[config.mk]
export PLATFORM = ihp-sg13g2
export DESIGN_NAME = fetch_stage
export DESIGN_NICKNAME = d
export VERILOG_FILES = /design/src/rtl/fetch_pkg.sv /design/src/rtl/fetch_fifo.sv /design/src/rtl/fetch_stage.sv
export SDC_FILE = /design/constraint.sdc
export NUM_CORES = 1
export LEC_CHECK = 0
export ABC_AREA = 1
export BUFFER_PORTS_ARGS = -buffer_cell sg13g2_buf_4
export CAP_MARGIN = 20
export CORE_UTILIZATION = 60
export DETAILED_ROUTE_END_ITERATION = 10
export PLACE_DENSITY = 0.95
export SLEW_MARGIN = 20
export SYNTH_ARGS = -nofsm -noshare
export SYNTH_HDL_FRONTEND = slang
export SYNTH_SLANG_ARGS = --single-unit
[constraint.sdc]
create_clock -name clk -period 6 [get_ports clk]
set_clock_uncertainty 0.05 [all_clocks]
set_input_delay 0.9 -clock clk [delete_from_list [all_inputs] [get_ports clk]]
set_output_delay 0.9 -clock clk [all_outputs]
set_load 0.05 [all_outputs]
[src/rtl/fetch_pkg.sv]
// Shared types and constants for the instruction-fetch stage.
package fetch_pkg;

    // Canonical RV32I bubble: addi x0, x0, 0
    localparam logic [31:0] NOP = 32'h0000_0013;

    // PC the core starts fetching from when no override is given
    localparam logic [31:0] DEFAULT_RESET_PC = 32'h0000_0000;

    // One prefetch-queue slot: the instruction and the PC it was fetched from
    typedef struct packed {
        logic [31:0] pc;
        logic [31:0] instr;
    } fetch_entry_t;

endpackage

[src/rtl/fetch_fifo.sv]
// Fall-through prefetch queue. When empty, a pushed entry is visible at the
// head in the same cycle, and if it is also popped it never gets stored.
module fetch_fifo
    import fetch_pkg::*;
#(
    parameter int DEPTH = 2,
    localparam int CW = $clog2(DEPTH + 1)
) (
    input  logic          clk,
    input  logic          reset,
    input  logic          i_push,
    input  fetch_entry_t  i_push_data,
    input  logic          i_pop,
    input  logic          i_clear,
    output logic [CW-1:0] o_count,
    output logic          o_head_valid,
    output fetch_entry_t  o_head_data
);

    localparam int PW = (DEPTH > 1) ? $clog2(DEPTH) : 1;

    fetch_entry_t  r_mem [2**PW];
    logic [PW-1:0] r_rd;
    logic [PW-1:0] r_wr;
    logic [CW-1:0] r_count;

    logic w_empty;
    logic w_bypass;
    logic w_wr;
    logic w_rd;

    function automatic logic [PW-1:0] ptr_inc(input logic [PW-1:0] p);
        return (p == PW'(DEPTH - 1)) ? '0 : p + PW'(1);
    endfunction

    assign w_empty      = (r_count == '0);
    assign w_bypass     = w_empty & i_push & i_pop;
    assign w_wr         = i_push & ~w_bypass & ~i_clear;
    assign w_rd         = i_pop & ~w_empty;
    assign o_count      = r_count;
    assign o_head_valid = ~w_empty | i_push;
    assign o_head_data  = w_empty ? i_push_data : r_mem[r_rd];

    // Pointer and occupancy bookkeeping; clear empties the queue in one cycle
    always_ff @(posedge clk) begin
        if (reset || i_clear) begin
            r_rd    <= '0;
            r_wr    <= '0;
            r_count <= '0;
        end else begin
            if (w_wr) r_wr <= ptr_inc(r_wr);
            if (w_rd) r_rd <= ptr_inc(r_rd);
            r_count <= r_count + CW'(w_wr) - CW'(w_rd);
        end
    end

    // Entry storage; contents need no reset since occupancy gates visibility
    always_ff @(posedge clk) begin
        if (w_wr) r_mem[r_wr] <= i_push_data;
    end

endmodule

[src/rtl/fetch_stage.sv]
// Instruction-fetch stage with prefetch queue and IF/ID register.
// Optional feature macro: FETCH_PREFETCH_EN -- when defined the queue holds
// FIFO_DEPTH entries with as many requests in flight; otherwise one entry and
// a single outstanding request.
module fetch_stage
    import fetch_pkg::*;
#(
    parameter int              XLEN       = 32,
    parameter logic [XLEN-1:0] RESET_PC   = DEFAULT_RESET_PC,
    parameter int              FIFO_DEPTH = 2
) (
    input  logic            clk,
    input  logic            reset,
    input  logic            StallF,
    input  logic            StallD,
    input  logic            FlushD,
    input  logic            PCSrcE,
    input  logic [XLEN-1:0] PCTargetE,
    output logic            ImemReqValid,
    input  logic            ImemReqReady,
    output logic [XLEN-1:0] ImemAddr,
    input  logic            ImemRspValid,
    input  logic [31:0]     ImemRspData,
    output logic [31:0]     InstrD,
    output logic [XLEN-1:0] PCD,
    output logic [XLEN-1:0] PCPlus4D,
    output logic            ValidD
);

`ifdef FETCH_PREFETCH_EN
    localparam int DEPTH = FIFO_DEPTH;
`else
    localparam int DEPTH = 1;
`endif
    localparam int CW = $clog2(DEPTH + 1);
    localparam int PW = (DEPTH > 1) ? $clog2(DEPTH) : 1;

    if (FIFO_DEPTH < 2) begin : g_depth_check
        $error("FIFO_DEPTH must be at least 2");
    end

    logic [XLEN-1:0] r_pcf;
    logic [CW-1:0]   r_out;
    logic [CW-1:0]   r_drop;
    logic [XLEN-1:0] r_shadow [2**PW];
    logic [PW-1:0]   r_sh_wr;
    logic [PW-1:0]   r_sh_rd;

    logic [XLEN-1:0] w_target;
    logic [CW-1:0]   w_count;
    logic            w_credit;
    logic            w_fire;
    logic            w_rsp_ok;
    logic            w_rsp_keep;
    logic            w_head_valid;
    logic            w_head_ok;
    logic            w_load;
    fetch_entry_t    w_push_entry;
    fetch_entry_t    w_head;

    function automatic logic [PW-1:0] ptr_inc(input logic [PW-1:0] p);
        return (p == PW'(DEPTH - 1)) ? '0 : p + PW'(1);
    endfunction

    // Low address bits are never meaningful for 32-bit instructions
    assign w_target = PCTargetE & ~XLEN'(3);

    // A request may issue only if every in-flight response is sure of a slot
    assign w_credit     = ({1'b0, r_out} + {1'b0, w_count}) < (CW + 1)'(DEPTH);
    assign ImemReqValid = ~reset & ~StallF & ~PCSrcE & w_credit;
    assign ImemAddr     = r_pcf;
    assign w_fire       = ImemReqValid & ImemReqReady;

    // Responses with nothing outstanding are ignored; stale ones are dropped
    assign w_rsp_ok   = ImemRspValid & (r_out != '0);
    assign w_rsp_keep = w_rsp_ok & (r_drop == '0) & ~PCSrcE;

    assign w_push_entry = '{pc: r_shadow[r_sh_rd], instr: ImemRspData};

    // During a redirect the head is wrong-path, so decode sees a bubble
    assign w_head_ok = w_head_valid & ~PCSrcE;
    assign w_load    = ~reset & ~FlushD & ~StallD & w_head_ok;

    fetch_fifo #(
        .DEPTH (DEPTH)
    ) u_fifo (
        .clk          (clk),
        .reset        (reset),
        .i_push       (w_rsp_keep),
        .i_push_data  (w_push_entry),
        .i_pop        (w_load),
        .i_clear      (PCSrcE),
        .o_count      (w_count),
        .o_head_valid (w_head_valid),
        .o_head_data  (w_head)
    );

    // Program counter: reset, redirect, or advance on each accepted request
    always_ff @(posedge clk) begin
        if (reset) begin
            r_pcf <= RESET_PC & ~XLEN'(3);
        end else if (PCSrcE) begin
            r_pcf <= w_target;
        end else if (w_fire) begin
            r_pcf <= r_pcf + XLEN'(4);
        end
    end

    // Outstanding-request credit and count of responses still to be discarded
    always_ff @(posedge clk) begin
        if (reset) begin
            r_out  <= '0;
            r_drop <= '0;
        end else begin
            r_out <= r_out + CW'(w_fire) - CW'(w_rsp_ok);
            if (PCSrcE) begin
                r_drop <= r_out - CW'(w_rsp_ok);
            end else if (w_rsp_ok && (r_drop != '0)) begin
                r_drop <= r_drop - CW'(1);
            end
        end
    end

    // Shadow-queue pointers pairing each response with its request PC
    always_ff @(posedge clk) begin
        if (reset) begin
            r_sh_wr <= '0;
            r_sh_rd <= '0;
        end else begin
            if (w_fire)   r_sh_wr <= ptr_inc(r_sh_wr);
            if (w_rsp_ok) r_sh_rd <= ptr_inc(r_sh_rd);
        end
    end

    // Shadow-queue storage of request PCs
    always_ff @(posedge clk) begin
        if (w_fire) r_shadow[r_sh_wr] <= r_pcf;
    end

    // IF/ID register: flush > stall > load head > bubble
    always_ff @(posedge clk) begin
        if (reset || FlushD) begin
            ValidD   <= 1'b0;
            InstrD   <= NOP;
            PCD      <= '0;
            PCPlus4D <= XLEN'(4);
        end else if (!StallD) begin
            if (w_head_ok) begin
                ValidD   <= 1'b1;
                InstrD   <= w_head.instr;
                PCD      <= w_head.pc;
                PCPlus4D <= w_head.pc + XLEN'(4);
            end else begin
                ValidD   <= 1'b0;
                InstrD   <= NOP;
                PCD      <= '0;
                PCPlus4D <= XLEN'(4);
            end
        end
    end

    // A response can only answer a request that is actually outstanding
    a_rsp_has_credit: assert property (@(posedge clk) disable iff (reset)
        ImemRspValid |-> (r_out != '0));

endmodule

### Yosys cells after proc, flatten, opt, wreduce, memory -nomap -nowiden

Memory sizes are Yosys's and may differ from the RTL's. A register that Yosys moved wholly into a read port is not among the register bits.
Cells that the tools add are included.

| storage, ports and cells | value |
|---|---|
| RAM bits | 192 |
| input port bits | 72 |
| memories | 2 |
| logic and storage cells | 81 |
| register bits | 136 |
| output and inout bits | 130 |

| operators by class | value |
|---|---|
| muxes and demuxes | 21 |
| order comparisons | 1 |
| $add $sub $neg | 13 |
| reduce and logical (&&, ||, !) cells | 6 |
| bitwise logic cells | 25 |

Memory list:

| memory | depth | bits a word | rd ports | clocked after memory_dff | write ports | line | source |
|---|---|---|---|---|---|---|---|
| u_fifo.r_mem | 2 | 64 | 1 | 1 | 1 | fetch_fifo.sv:22 | `fetch_entry_t r_mem [2**PW];` |
| r_shadow | 2 | 32 | 1 | 1 | 1 | fetch_stage.sv:45 | `logic [XLEN-1:0] r_shadow [2**PW];` |

Operators with widths:

| cell | number |
|---|---|
| $mux 32 | 5 |
| $add 32x3->32 const B | 2 |
| $mux 64 | 1 |
| $and 1x1->1 | 16 |
| $mux 1 | 15 |
| $not 1->1 | 8 |
| $add 1x1->1 const B | 4 |
| $reduce_bool 2->1 | 2 |
| $sub 1x1->1 | 3 |
| $add 1x1->1 | 2 |
| $add 1x1->2 | 1 |
| $logic_or 1x1->1 | 2 |
| $lt 2x1->1 const B | 1 |
| $reduce_or 2->1 | 1 |
| $logic_and 1x1->1 | 1 |
| $or 1x1->1 | 1 |
| $sub 1x1->1 const B | 1 |

### Longest topological paths before layout

Gate-level depths: netlist of run 1.

| logic depth | value |
|---|---|
| word-level depth | 12 |
| gate-level depth with buffers | 20 |
| gate-level depth less buffers | 19 |

### Hierarchy

A second synthesis of run 1 with hierarchy kept.

| unflattened totals | value |
|---|---|
| cell total of the unflattened synthesis | 1185 |
| area, all modules | 20133.2 sq um |

Modules (own cells, without submodules):

| module | seq. area each (sq um) | area an instance (sq um) | cells each | instances |
|---|---|---|---|---|
| fetch_stage | 7691.2 | 13035.3 | 823 | 1 |
| fetch_fifo | 3184.3 | 7097.9 | 362 | 1 |

### Least setup slack after synthesis of run 1

No wires, ideal clock.

| path | value |
|---|---|
| path type | input to register |
| from | input PCSrcE |
| to | register r_pcf[28], in the netlist ImemAddr[28] |
| path buffers | 4 |
| stages | 11 |
| setup time | 0.127 ns |
| arrival | 2.450 ns |
| slack | 3.374 ns |
| cells stage by stage | buf_1 nor2_1 nand2_1 nor3_1 nand2_1 buf_1 inv_1 buf_1 buf_1 nand3_1 a21oi_1 |

| between the ends | value |
|---|---|
| word-level cells in the longest chain between the ends | 5 |

Ends and longest elaborated chain:

| what | line | source |
|---|---|---|
| start, declared | fetch_stage.sv:17 | `input logic PCSrcE,` |
| $not 1->1 | fetch_stage.sv:70 | `assign ImemReqValid = ~reset & ~StallF & ~PCSrcE & w_credit;` |
| $and 1x1->1 (2 in a row) | fetch_stage.sv:70 |  |
| named net ImemReqValid | fetch_stage.sv:19 | `output logic ImemReqValid,` |
| $and 1x1->1 | fetch_stage.sv:72 | `assign w_fire = ImemReqValid & ImemReqReady;` |
| $reduce_bool 2->1 (no source line) | -- |  |
| end signal, assigned | fetch_stage.sv:101 | `r_pcf <= RESET_PC & ~XLEN'(3);` |
| end signal, assigned | fetch_stage.sv:103 | `r_pcf <= w_target;` |
| end signal, assigned | fetch_stage.sv:105 | `r_pcf <= r_pcf + XLEN'(4);` |
| end, declared | fetch_stage.sv:42 | `logic [XLEN-1:0] r_pcf;` |

The timed path passes the listed nets, and every way through them passes these cells.
A chain may end at the register's enable or synchronous reset.

### Final worst setup path of run 1

| path | value |
|---|---|
| from | register u_fifo.r_count, in the netlist u_fifo.o_count |
| to | register PCPlus4D[31] |

| between the ends | value |
|---|---|
| word-level cells in the longest chain between the ends | 3 |

Ends and longest elaborated chain:

| what | line | source |
|---|---|---|
| start, declared | fetch_fifo.sv:25 | `logic [CW-1:0] r_count;` |
| start signal, assigned | fetch_fifo.sv:53 | `r_count <= r_count + CW'(w_wr) - CW'(w_rd);` |
| $mux 64 / $or 1x1->1 (equally long branches) | fetch_fifo.sv:42, fetch_fifo.sv:41 |  |
| $add 32x3->32 / $and 1x1->1 (equally long branches) | fetch_stage.sv:152, fetch_stage.sv:81 |  |
| $mux 32 * | fetch_stage.sv:148 | `if (w_head_ok) begin` |
| end signal, assigned | fetch_stage.sv:152 | `PCPlus4D <= w_head.pc + XLEN'(4);` |
| end, declared | fetch_stage.sv:26 | `output logic [XLEN-1:0] PCPlus4D,` |

Mark *: on every way between the ends. The rest lies on a longest branch, timed or not.

==> impl_metrics.sql, run 1 <==
INSERT INTO impl_metrics (metric_group, metric, value, unit) VALUES
('floorplan', 'core.rowCount', '46', ''),
('synthesis', 'synthDominantAreaCellType', 'sg13g2_dfrbpq_1', ''),
('synthesis', 'synth-seq-cells', '218', ''),
('global_route', 'grt_first_pass_wirelength', '68600', 'um'),
('power_and_ir_drop', 'netSwitchingFraction', '17.2', '%'),
('place', 'place_hpwl', '31600', 'um'),
('synthesis', 'synth.yosys.warnings', '4', ''),
('detailed_routing', 'drt-pass1-iter-count', '5', ''),
('layout', 'areaGrowthSynthToFinish', '31.8', '%'),
('detailed_routing', 'drt_iter0_markers', '793', ''),
('flow_run', 'drv.max_cap_violation_count', '0', ''),
('sta', 'rsz0062_at_grt', 'false', ''),
('outcome', 'outcome', 'completed', ''),
('setup_path', 'critPathKind', 'flip-flop to flip-flop', ''),
('sta', 'hold_viol_final', '0', ''),
('detailed_routing', 'final_antenna_net_count', '0', ''),
('sta', 'worst_slew_pin_slew', '0.353', 'ns'),
('detailed_routing', 'post_drt_wl_per_cell', '27.3', 'um'),
('setup_path', 'worstReg2RegStart', 'u_fifo.o_count$_SDFF_PP0_', ''),
('synthesis', 'synthesis.instances', '1198', ''),
('sta', 'number_of_max_fanout_violations_in_the_final_report', '0', ''),
('global_route', 'grt_usage', '13.2', '%'),
('sta', 'ratio_of_final_minimum_period_to_clock_period', '59.8', '%'),
('setup_path', 'setup.reg_to_reg.worst_slack', '2.41', 'ns'),
('detailed_routing', 'postRouteWirelength', '45200', 'um'),
('place', 'globalplace.congestion', '0.542', ''),
('sta', 'timing.slew.headroom', '85.9', '%'),
('layout', 'layout.cells.most_common_list', '253 x sg13g2_nand2_1, 218 x sg13g2_dfrbpq_1, 218 x sg13g2_tiehi, 194 x sg13g2_inv_1, 193 x sg13g2_buf_4', ''),
('layout', 'final_layout_size_suffix_gt1_share', '14.8', '%'),
('synthesis', 'yosysSeqAreaShare', '57.3', '%'),
('clock_tree', 'cts_tree', 'done', ''),
('power_and_ir_drop', 'switching_power_summed_over_all_nets', '0.000607', 'W'),
('place', 'place_area', '23100', 'um2'),
('clock_tree', 'cts.sinks', '218', ''),
('detailed_routing', 'num_vias', '9803', ''),
('clock_tree', 'cts.repair.resized', '0', ''),
('global_route', 'grt_pass1_vias', '9629', ''),
('floorplan', 'chipWidth', '211', 'um'),
('detailed_routing', 'drc_errors', '0', ''),
('setup_path', 'critical_path.endpoint_type', 'flip-flop', ''),
('power_and_ir_drop', 'power.clock.fraction', '33.4', '%'),
('floorplan', 'fp.coreArea', '30500', 'um2'),
('global_route', 'grt_start_max_net_pins', '9', ''),
('synthesis', 'syn_area_per_cell', '15.6', 'um2'),
('setup_path', 'crit-reg2reg-capture', 'PCPlus4D[31]$_SDFFE_PP0N_', ''),
('power_and_ir_drop', 'power_density', '144', 'nW/um2'),
('power_and_ir_drop', 'p_int', '0.00292', 'W'),
('power_and_ir_drop', 'pwr-share-comb', '6.4', '%'),
('place', 'i_o_buffers', '193', ''),
('detailed_routing', 'vias_per_instance', '5.91', ''),
('clock_tree', 'clock_tree.buffer_depth', '3', ''),
('sta', 'setup_violations', '0', ''),
('global_route', 'initial_antenna_violation_count', '1', ''),
('floorplan', 'dieHeight', '211', 'um'),
('hold_path', 'worst_hold_path_type', 'flip-flop to flip-flop', ''),
('clock_tree', 'cts_buffers', '33', ''),
('floorplan', 'ioPinCount', '202', ''),
('clock_tree', 'clk_latency', '0.30', 'ns'),
('synthesis', 'ys_top_cells_by_area', 'sg13g2_dfrbpq_1 57%, sg13g2_nand2_1 9.9%, sg13g2_o21ai_1 9.4%', ''),
('floorplan', 'die-area', '44600', 'um2'),
('setup_path', 'timing.critical_path.fanout_max', '8', ''),
('sta', 'period_needed', '3.59', 'ns'),
('clock_tree', 'post_cts_hold_buffer_count', '0', ''),
('layout', 'n_antenna_cell', '0', ''),
('floorplan', 'initial_utilization', '61.0', '%'),
('floorplan', 'num_tap_cells', '0', ''),
('synthesis', 'synth.top_cell.area_share', '57.3', '%'),
('global_route', 'globalRouteOverflowTotal', '0', ''),
('layout', 'finished_layout_cell_area', '24600', 'um2'),
('sta', 'finalMaxSlewViolations', '0', ''),
('sta', 'setup_tns', '0', 'ns');
-- cell type report --
class / instances / area [um2] / share of cell area, %
timing repair buffer: 278 / 3420 / 13.9
multi-input combinational: 710 / 6340 / 25.8
sequential: 218 / 10700 / 43.5
inverter: 195 / 1060 / 4.33
tie: 224 / 1630 / 6.62
clock buffer: 34 / 1430 / 5.84
-- worst max-delay path, cell delays in order (launching register included) --
cell and delay, ns:
sg13g2_dfrbpq_1 0.26, sg13g2_buf_1 0.18, sg13g2_buf_1 0.23, sg13g2_o21ai_1 0.24
sg13g2_nor3_2 0.16, sg13g2_nand4_1 0.27, sg13g2_nor3_2 0.13, sg13g2_nand4_1 0.25
sg13g2_nor3_2 0.14, sg13g2_nand4_1 0.33, sg13g2_nor3_2 0.22, sg13g2_nand3_1 0.23
sg13g2_nor3_2 0.18, sg13g2_nand3_1 0.16, sg13g2_nor3_2 0.15, sg13g2_nand2_1 0.12
sg13g2_nand2_1 0.06, sg13g2_nand3_1 0.10
-- worst max-delay path by stage --
stage | slack, ns | cells after the start | endpoint | start
final | 2.41 | 17 | PCPlus4D[31]$_SDFFE_PP0N_ | u_fifo.o_count$_SDFF_PP0_
after global routing | 2.17 | 17 | PCPlus4D[31]$_SDFFE_PP0N_ | u_fifo.o_count$_SDFF_PP0_
after CTS | 2.52 | 17 | PCPlus4D[31]$_SDFFE_PP0N_ | u_fifo.o_count$_SDFF_PP0_
after detailed placement | 2.85 | 16 | u_fifo.r_mem[0][17]$_DFFE_PP_ | PCSrcE
after global placement | 2.99 | 16 | u_fifo.r_mem[0][8]$_DFFE_PP_ | PCSrcE
after floorplan | 3.37 | 11 | ImemAddr[28]$_SDFFE_PP0P_ | PCSrcE
-- sequential cells by signal (all words and copies together), names as in the netlist --
register / count
r_out: 1
r_shadow: 30
r_drop: 1
ValidD: 1
PCD: 30
ImemAddr: 30
u_fifo.o_count: 1
PCPlus4D: 30
u_fifo.r_mem: 62
InstrD: 32
-- cells in the mapped netlist (2+ instances only) --
library cell / number
sg13g2_nor3_2: 10
sg13g2_nor2_1: 41
sg13g2_nor2b_1: 3
sg13g2_inv_1: 194
sg13g2_dfrbpq_1: 218
sg13g2_a21oi_1: 62
sg13g2_nand2_1: 253
sg13g2_a221oi_1: 2
sg13g2_a21o_1: 2
sg13g2_buf_1: 72
sg13g2_nand2b_1: 7
sg13g2_a22oi_1: 31
sg13g2_nor2_2: 2
sg13g2_mux2_1: 25
sg13g2_nand3_1: 56
sg13g2_o21ai_1: 192
sg13g2_nand2_2: 5
sg13g2_nand4_1: 8
sg13g2_nand3b_1: 3
sg13g2_nor3_1: 5
-- cells by family (layout without fill, tap and decap cells) --
logic type      count (synthesis)  count (layout)  synth area share (%)
buf+inv                       268             507                  8.59
simple gates                  393             393                  16.9
other cells                     2             224                0.0779
xor+xnor                        2               2                 0.156
mux                            25              25                  2.43
compound gates                290             290                  14.5
flops                         218             218                  57.3
-- per-layer routing --
metal   part of all wire, %  GRT usage (%)  routed length, um  vias up
Metal3                   41           19.0              18600      594
Metal2                   50           33.9              22500     4483
Metal4                  9.1           1.86               4120        2
Metal5                0.018              0                  8        -
Metal1                    -              -                  -     4724
-- stage by stage --
stage	utilization, %	instances
after floorplan	-	1420
after global placement	75.7	1625
after detailed placement	75.7	1625
after CTS	80.4	1659
after global routing	80.4	1659
final	80.4	1659
-- power by group through the flow --
stage	clock network, W	logic [W]	registers (W)
after CTS	0.00118	0.000219	0.00212
final	0.00118	0.000227	0.00212
after floorplan	0	0.000120	0.00214
after global placement	0	0.000199	0.00213
after detailed placement	0	0.000210	0.00213
after global routing	0.00123	0.000248	0.00213
No activity file was read; power rests on OpenSTA's default activity.
==> run 2: changes to the inputs <==
--- a/config.mk
+++ b/config.mk
@@ -8,9 +8,9 @@
 export ABC_AREA = 1
 export BUFFER_PORTS_ARGS = -buffer_cell sg13g2_buf_4
 export CAP_MARGIN = 20
-export CORE_UTILIZATION = 60
+export CORE_UTILIZATION = 56
 export DETAILED_ROUTE_END_ITERATION = 10
-export PLACE_DENSITY = 0.95
+export PLACE_DENSITY = 0.91
 export SLEW_MARGIN = 20
 export SYNTH_ARGS = -nofsm -noshare
 export SYNTH_HDL_FRONTEND = slang
==> constraint.sdc (replaced) <==
create_clock -name clk -period 3.75 [get_ports clk]
set_clock_uncertainty 0.05 [all_clocks]
set_input_delay 0.5625 -clock clk [delete_from_list [all_inputs] [get_ports clk]]
set_output_delay 0.5625 -clock clk [all_outputs]
set_load 0.05 [all_outputs]
==> run 2 against run 1 <==
Fmax grew 13%; first-iteration DRC count is 39% lower; sequential power is 60% higher; final cell count unchanged; combinational power rose by 52%; core utilization down 4.4 points; hold slack gained 0.0019 ns; critical path depth rose by 3; sequential share of layout area about the same; global-route usage is 2.5 points lower; critical endpoint is now PCPlus4D[29]$_SDFFE_PP0N_; highest routed layer is now Metal4.
==> impl_metrics.sql, run 2 (same netlist as run 1, synthesis figures left out) <==
INSERT INTO impl_metrics (metric_group, metric, value, unit) VALUES
('global_route', 'grt_pass1_vias', '8975', ''),
('power_and_ir_drop', 'power_density', '228', 'nW/um2'),
('sta', 'worst_slew_pin_slew', '0.326', 'ns'),
('layout', 'post-route-util', '76.0', '%'),
('sta', 'finalMaxSlewViolations', '0', ''),
('layout', 'registers.top_by_ff_count', 'u_fifo.r_mem', ''),
('clock_tree', 'cts.repair.resized', '0', ''),
('clock_tree', 'cts_buffers', '33', ''),
('sta', 'fin_hold_ws', '0.241', 'ns'),
('detailed_routing', 'num_vias', '8903', ''),
('sta', 'number_of_max_fanout_violations_in_the_final_report', '0', ''),
('power_and_ir_drop', 'p_int', '0.00467', 'W'),
('global_route', 'grt_start_max_net_pins', '9', ''),
('sta', 'setup_violations', '0', ''),
('sta', 'period_needed', '3.17', 'ns'),
('power_and_ir_drop', 'pwr-share-comb', '6.2', '%'),
('floorplan', 'chipWidth', '217', 'um'),
('layout', 'largest_register_ff_count', '62', ''),
('detailed_routing', 'metal3_wirelength', '17200', 'um'),
('detailed_routing', 'wl_metal2', '20200', 'um'),
('power_and_ir_drop', 'switching_power_summed_over_all_nets', '0.000921', 'W'),
('setup_path', 'cp.arrival', '3.31', 'ns'),
('place', 'globalplace.congestion', '0.548', ''),
('layout', 'finish.net_count', '1732', ''),
('hold_path', 'worst_hold_path_type', 'flip-flop to flip-flop', ''),
('layout', 'areaGrowthSynthToFinish', '31.8', '%'),
('place', 'i_o_buffers', '193', ''),
('detailed_routing', 'final_antenna_net_count', '0', ''),
('power_and_ir_drop', 'p_seq_share', '60.6', '%'),
('clock_tree', 'cts.clk_slew.worst_paths', '0.03', 'ns'),
('sta', 'achievable-frequency', '315', 'MHz'),
('place', 'place_hpwl', '30600', 'um'),
('outcome', 'outcome', 'completed', ''),
('clock_tree', 'cts.sinks', '218', ''),
('floorplan', 'dieHeight', '217', 'um'),
('global_route', 'grt_usage', '10.7', '%'),
('clock_tree', 'clk_latency', '0.30', 'ns'),
('setup_path', 'critPathKind', 'flip-flop to flip-flop', ''),
('floorplan', 'initial_utilization', '57.6', '%'),
('clock_tree', 'clock_tree.buffer_depth', '3', ''),
('power_and_ir_drop', 'ir_worst_vdd', '3.12', 'mV'),
('detailed_routing', 'vias_per_instance', '5.37', ''),
('power_and_ir_drop', 'power.clock.fraction', '33.2', '%'),
('setup_path', 'critical_path.endpoint_type', 'flip-flop', ''),
('detailed_routing', 'detailroute.wirelength.metal4', '1400', 'um'),
('sta', 'rsz0062_at_grt', 'false', ''),
('setup_path', 'timing.critical_path.fanout_max', '8', ''),
('global_route', 'initial_antenna_violation_count', '0', ''),
('floorplan', 'fp.coreArea', '32300', 'um2'),
('floorplan', 'num_tap_cells', '0', ''),
('floorplan', 'die-area', '47300', 'um2'),
('clock_tree', 'clock_tree.root_cell', 'sg13g2_buf_8', ''),
('detailed_routing', 'drt_iter0_markers', '480', ''),
('flow_run', 'drv.max_cap_violation_count', '0', ''),
('power_and_ir_drop', 'static_leakage_power', '677', 'nW'),
('floorplan', 'core.rowCount', '47', ''),
('clock_tree', 'post_cts.repair.setup_buffers', '0', ''),
('layout', 'n_antenna_cell', '0', ''),
('sta', 'hold_viol_final', '0', ''),
('global_route', 'grt_first_pass_wirelength', '60500', 'um'),
('clock_tree', 'post_cts_hold_buffer_count', '0', ''),
('clock_tree', 'cts_tree', 'done', ''),
('layout', 'layout.cells.most_common_list', '253 x sg13g2_nand2_1, 218 x sg13g2_dfrbpq_1, 218 x sg13g2_tiehi, 194 x sg13g2_inv_1, 193 x sg13g2_buf_4', ''),
('detailed_routing', 'drt-pass1-iter-count', '4', ''),
('detailed_routing', 'drc_errors', '0', ''),
('global_route', 'globalRouteOverflowTotal', '0', ''),
('layout', 'top_regs', 'u_fifo.r_mem: 62 flops, InstrD: 32 flops', ''),
('layout', 'final_layout_size_suffix_gt1_share', '14.9', '%'),
('clock_tree', 'h_tree_depth', '2', ''),
('sta', 'setup_tns', '0', 'ns'),
('sta', 'ratio_of_final_minimum_period_to_clock_period', '84.6', '%'),
('floorplan', 'ioPinCount', '202', ''),
('layout', 'commonest_non_fill_non_tap_cell_in_the_layout', 'sg13g2_nand2_1', ''),
('power_and_ir_drop', 'netSwitchingFraction', '16.5', '%'),
('setup_path', 'worstSetupStartpointType', 'flip-flop', ''),
('sta', 'timing.slew.headroom', '87.0', '%'),
('detailed_routing', 'postRouteWirelength', '38800', 'um'),
('setup_path', 'timing.critical_path.required', '3.88', 'ns'),
('detailed_routing', 'post_drt_wl_per_cell', '23.4', 'um');
## run 2: changes by cell type in the layout (fill, tap and decap cells not counted)
cell          previous run  this run
sg13g2_buf_1            85        83
sg13g2_buf_2             0         2
## run 2: power by group through the flow
stage               logic (W)  clock network, W  registers, W
floorplan            0.000192                 0       0.00342
global placement     0.000321                 0       0.00341
detailed placement   0.000335                 0       0.00341
CTS                  0.000340           0.00188       0.00339
global route         0.000386           0.00196       0.00340
finish               0.000346           0.00186       0.00339
## run 2: final timing paths
path                                                     from                       endpoint  slack (ns)  cells after the start
worst min register to register  u_fifo.r_mem[0][22]$_DFFE_PP_  u_fifo.r_mem[0][22]$_DFFE_PP_        0.24                      2
worst min-delay path            u_fifo.r_mem[0][22]$_DFFE_PP_  u_fifo.r_mem[0][22]$_DFFE_PP_        0.24                      2
worst max-delay path                u_fifo.o_count$_SDFF_PP0_      PCPlus4D[29]$_SDFFE_PP0N_        0.58                     20
worst max register to register      u_fifo.o_count$_SDFF_PP0_      PCPlus4D[29]$_SDFFE_PP0N_        0.58                     20
## run 2: area by class of cell
cell class / instances / area [um2]
repair buffers: 278 / 3420
clock buffers: 34 / 1430
fillers: 1290 / 7760
multi-input cells: 710 / 6340
tie cells: 224 / 1630
inverters: 195 / 1060
flip-flops and latches: 218 / 10700
## run 2: metrics by stage
stage	power (W)	setup slack (ns)	std cells	area (um2)
6_report	0.00559	0.578	1659	24600
3_5_place_dp	0.00375	0.638	1625	23100
3_3_place_gp	0.00373	0.819	1625	23100
4_1_cts	0.00560	0.614	1659	24600
5_1_grt	0.00574	0.270	1659	24600
2_1_floorplan	0.00361	1.25	1420	20200
## run 2: critical path: stages (launching register included)
cell	delay, ns
sg13g2_dfrbpq_1	0.23
sg13g2_buf_1	0.16
sg13g2_buf_1	0.20
sg13g2_nand2_1	0.08
sg13g2_nand2_1	0.07
sg13g2_nand2_2	0.09
sg13g2_nor3_2	0.11
sg13g2_nand4_1	0.23
sg13g2_nor3_2	0.14
sg13g2_nand4_1	0.24
sg13g2_nor3_2	0.15
sg13g2_nand4_1	0.29
sg13g2_nor3_2	0.16
sg13g2_nand3_1	0.19
sg13g2_nor3_2	0.18
sg13g2_nand2_2	0.11
sg13g2_inv_1	0.08
sg13g2_nand3b_1	0.11
sg13g2_nand2_1	0.05
sg13g2_nand3b_1	0.08
sg13g2_nand2_1	0.05
## run 2: routing by layer
layer	vias to the layer above	share of wire, %	GRT usage (%)
Metal5	-	0	0
Metal4	0	3.6	0.214
Metal3	244	44	16.8
Metal2	3938	52	27.0
Metal1	4721	-	-
==> run 3: changes to the inputs <==
==> constraint.sdc (replaced) <==
create_clock -name clk -period 3.3 [get_ports clk]
set_clock_uncertainty 0.05 [all_clocks]
set_input_delay 0.495 -clock clk [delete_from_list [all_inputs] [get_ports clk]]
set_output_delay 0.495 -clock clk [all_outputs]
set_load 0.05 [all_outputs]
==> run 3 against run 2 <==
Sequential power rose by 14%; wire length rose by 3.4%; via count rose by 3.2%; first-iteration DRC count rose by 8.5%; register-to-register slack got worse by 0.27 ns; global-route usage rose by 0.19 points; sequential cell count did not move; clock power rose by 14%; fmax rose by 6.0%; hold slack improved by 0.0016 ns; critical path depth fell by 4; critical endpoint is now ImemAddr[31]$_SDFFE_PP0P_; power rose by 14%.
==> impl_metrics.sql, run 3 (same netlist as run 1, synthesis figures left out) <==
INSERT INTO impl_metrics (metric_group, metric, value, unit) VALUES
('outcome', 'outcome', 'completed', ''),
('detailed_routing', 'postRouteWirelength', '40100', 'um'),
('hold_path', 'worst_hold_path_type', 'flip-flop to flip-flop', ''),
('global_route', 'grt_first_pass_wirelength', '61100', 'um'),
('layout', 'finish.net_count', '1737', ''),
('setup_path', 'setup.reg_to_reg.worst_slack', '0.31', 'ns'),
('global_route', 'initial_antenna_violation_count', '0', ''),
('place', 'globalplace.congestion', '0.551', ''),
('sta', 'achievable-frequency', '334', 'MHz'),
('setup_path', 'timing.critical_path.fanout_max', '6', ''),
('detailed_routing', 'final_antenna_net_count', '0', ''),
('clock_tree', 'clk_latency', '0.30', 'ns'),
('sta', 'finalMaxSlewViolations', '0', ''),
('setup_path', 'cp.arrival', '3.11', 'ns'),
('hold_path', 'hold_path.startpoint', 'u_fifo.r_mem[0][21]$_DFFE_PP_', ''),
('sta', 'worst_slew_pin_slew', '0.676', 'ns'),
('power_and_ir_drop', 'static_leakage_power', '685', 'nW'),
('hold_path', 'worst_hold_path.endpoint', 'u_fifo.r_mem[0][21]$_DFFE_PP_', ''),
('setup_path', 'critical_path.endpoint_type', 'flip-flop', ''),
('detailed_routing', 'post_drt_wl_per_cell', '24.1', 'um'),
('detailed_routing', 'drt_iter0_markers', '521', ''),
('sta', 'timing.slew.headroom', '73.0', '%'),
('detailed_routing', 'vias_per_instance', '5.52', ''),
('detailed_routing', 'drt-pass1-iter-count', '4', ''),
('layout', 'largest_register_ff_count', '62', ''),
('global_route', 'grt_start_max_net_pins', '9', ''),
('clock_tree', 'h_tree_depth', '2', ''),
('detailed_routing', 'num_vias', '9185', ''),
('layout', 'areaGrowthSynthToFinish', '32.1', '%'),
('layout', 'n_antenna_cell', '0', ''),
('setup_path', 'crit_chain', 'nand3_1 -> nor2_2 -> nand2_2 -> nor2_2 -> nand3_1 -> nor3_2 -> nand4_1 -> nor3_2 -> nand4_1 -> nor3_2 -> nand4_1 -> nor3_2 -> nand4_1 -> nand2b_1 -> nand2_2 -> a21oi_2', ''),
('sta', 'period_needed', '2.99', 'ns'),
('power_and_ir_drop', 'ir_worst_vdd', '6.50', 'mV'),
('clock_tree', 'clock_tree.buffer_depth', '3', ''),
('detailed_routing', 'metal3_wirelength', '17200', 'um'),
('detailed_routing', 'wl_metal2', '21100', 'um'),
('sta', 'ratio_of_final_minimum_period_to_clock_period', '90.7', '%'),
('layout', 'post-route-util', '76.1', '%'),
('global_route', 'globalRouteOverflowTotal', '0', ''),
('power_and_ir_drop', 'power_density', '259', 'nW/um2'),
('sta', 'fin_hold_ws', '0.243', 'ns'),
('setup_path', 'critPathKind', 'flip-flop to flip-flop', ''),
('setup_path', 'worstReg2RegStart', 'ImemAddr[2]$_SDFFE_PP0P_', ''),
('setup_path', 'cp_slowest_cell', 'sg13g2_nand4_1', ''),
('floorplan', 'fp.coreArea', '32300', 'um2'),
('layout', 'commonest_non_fill_non_tap_cell_in_the_layout', 'sg13g2_nand2_1', ''),
('sta', 'number_of_max_fanout_violations_in_the_final_report', '0', ''),
('floorplan', 'core.rowCount', '47', ''),
('global_route', 'grt_pass1_vias', '8978', ''),
('setup_path', 'worst_r2r_path_depth', '16', ''),
('setup_path', 'worstSetupStartpointType', 'flip-flop', ''),
('layout', 'final-seq-area', '10700', 'um2'),
('setup_path', 'timing.critical_path.required', '3.42', 'ns'),
('floorplan', 'ioPinCount', '202', ''),
('clock_tree', 'cts_buffers', '33', ''),
('hold_path', 'whs_path_depth', '2', ''),
('flow_run', 'drv.max_cap_violation_count', '0', ''),
('place', 'i_o_buffers', '193', ''),
('place', 'place_hpwl', '31100', 'um'),
('sta', 'rsz0062_at_grt', 'false', ''),
('floorplan', 'initial_utilization', '57.6', '%'),
('floorplan', 'die-area', '47300', 'um2'),
('floorplan', 'num_tap_cells', '0', ''),
('global_route', 'grt_usage', '10.9', '%'),
('layout', 'top_regs', 'u_fifo.r_mem: 62 flops, InstrD: 32 flops', ''),
('layout', 'multi_input_comb_area', '6340', 'um2'),
('sta', 'setup_tns', '0', 'ns'),
('floorplan', 'chipWidth', '217', 'um'),
('setup_path', 'timing.critical_path.max_delay_family', 'simple AND/OR/NAND/NOR gates', ''),
('clock_tree', 'cts.clk_slew.worst_paths', '0.03', 'ns'),
('setup_path', 'critical_path_buf_inv_count', '0', ''),
('clock_tree', 'post_cts_hold_buffer_count', '0', ''),
('setup_path', 'slowest_delay', '0.27', 'ns'),
('floorplan', 'dieHeight', '217', 'um'),
('clock_tree', 'cts_tree', 'done', ''),
('layout', 'layout.cells.most_common_list', '253 x sg13g2_nand2_1, 218 x sg13g2_dfrbpq_1, 218 x sg13g2_tiehi, 194 x sg13g2_inv_1, 194 x sg13g2_buf_4', ''),
('setup_path', 'crit-reg2reg-capture', 'ImemAddr[31]$_SDFFE_PP0P_', ''),
('sta', 'hold_viol_final', '0', ''),
('clock_tree', 'clock_tree.root_cell', 'sg13g2_buf_8', ''),
('clock_tree', 'cts.sinks', '218', ''),
('detailed_routing', 'detailroute.wirelength.metal4', '1730', 'um'),
('layout', 'final_layout_size_suffix_gt1_share', '15.0', '%'),
('detailed_routing', 'drc_errors', '0', ''),
('sta', 'setup_violations', '0', ''),
('layout', 'registers.top_by_ff_count', 'u_fifo.r_mem', ''),
('layout', 'layout.filler_cells', '1248', '');
run 3: cell types whose count changed in the layout (fill, tap and decap cells not counted):
cell          change
sg13g2_buf_1      +4
sg13g2_buf_4      +1
run 3: final cells by class:
type / count / area share [%]
clock buffers: 34 / 5.83
inverters: 195 / 4.32
multi-input cells: 710 / 25.8
flip-flops and latches: 218 / 43.4
tie cells: 224 / 6.61
repair buffers: 283 / 14.1
run 3: report_power, final:
group	internal (W)	switching (W)
Clock	0.00138	0.000742
Sequential	0.00378	0.0000710
Combinational	0.000148	0.000251
Total	0.00531	0.00106
run 3: stage by stage:
step           power (W)  cells  cell area [um2]  worst slack [ns]
3_3_place_gp     0.00424   1628            23100             0.466
2_1_floorplan    0.00411   1420            20200             0.802
4_1_cts          0.00638   1662            24600             0.261
5_1_grt          0.00653   1664            24600            0.0573
6_report         0.00637   1664            24600             0.306
3_5_place_dp     0.00426   1628            23100             0.336
run 3: worst max-delay path by stage:
stage | start | slack (ns) | to | depth (start not counted)
after global routing | u_fifo.o_count$_SDFF_PP0_ | 0.06 | PCPlus4D[31]$_SDFFE_PP0N_ | 20
after global placement | PCSrcE | 0.47 | u_fifo.r_mem[0][10]$_DFFE_PP_ | 14
after detailed placement | PCSrcE | 0.34 | u_fifo.r_mem[0][8]$_DFFE_PP_ | 14
after floorplan | ImemAddr[3]$_SDFFE_PP0P_ | 0.80 | ImemAddr[31]$_SDFFE_PP0P_ | 17
final | ImemAddr[2]$_SDFFE_PP0P_ | 0.31 | ImemAddr[31]$_SDFFE_PP0P_ | 16
after CTS | u_fifo.o_count$_SDFF_PP0_ | 0.26 | PCPlus4D[31]$_SDFFE_PP0N_ | 19
run 3: layer usage:
metal	share of wire (%)	vias up	global-route usage [%]
Metal1	-	4733	-
Metal2	53	4147	28.2
Metal3	43	301	16.6
Metal4	4.3	4	0.260
Metal5	0.042	-	0
run 3: repair_timing:
item	CTS	global route
gates resized for setup	0	0
setup buffers	0	2
setup endpoints to repair	0	5
run 3: worst register-to-register path: cells and delay by family, from the launching register on:
kind             cells  stage delay (ns)
AO/OA/AOI/OAI        1             0.07
AND/OR/NAND/NOR     15             2.50
flip-flops           1             0.26
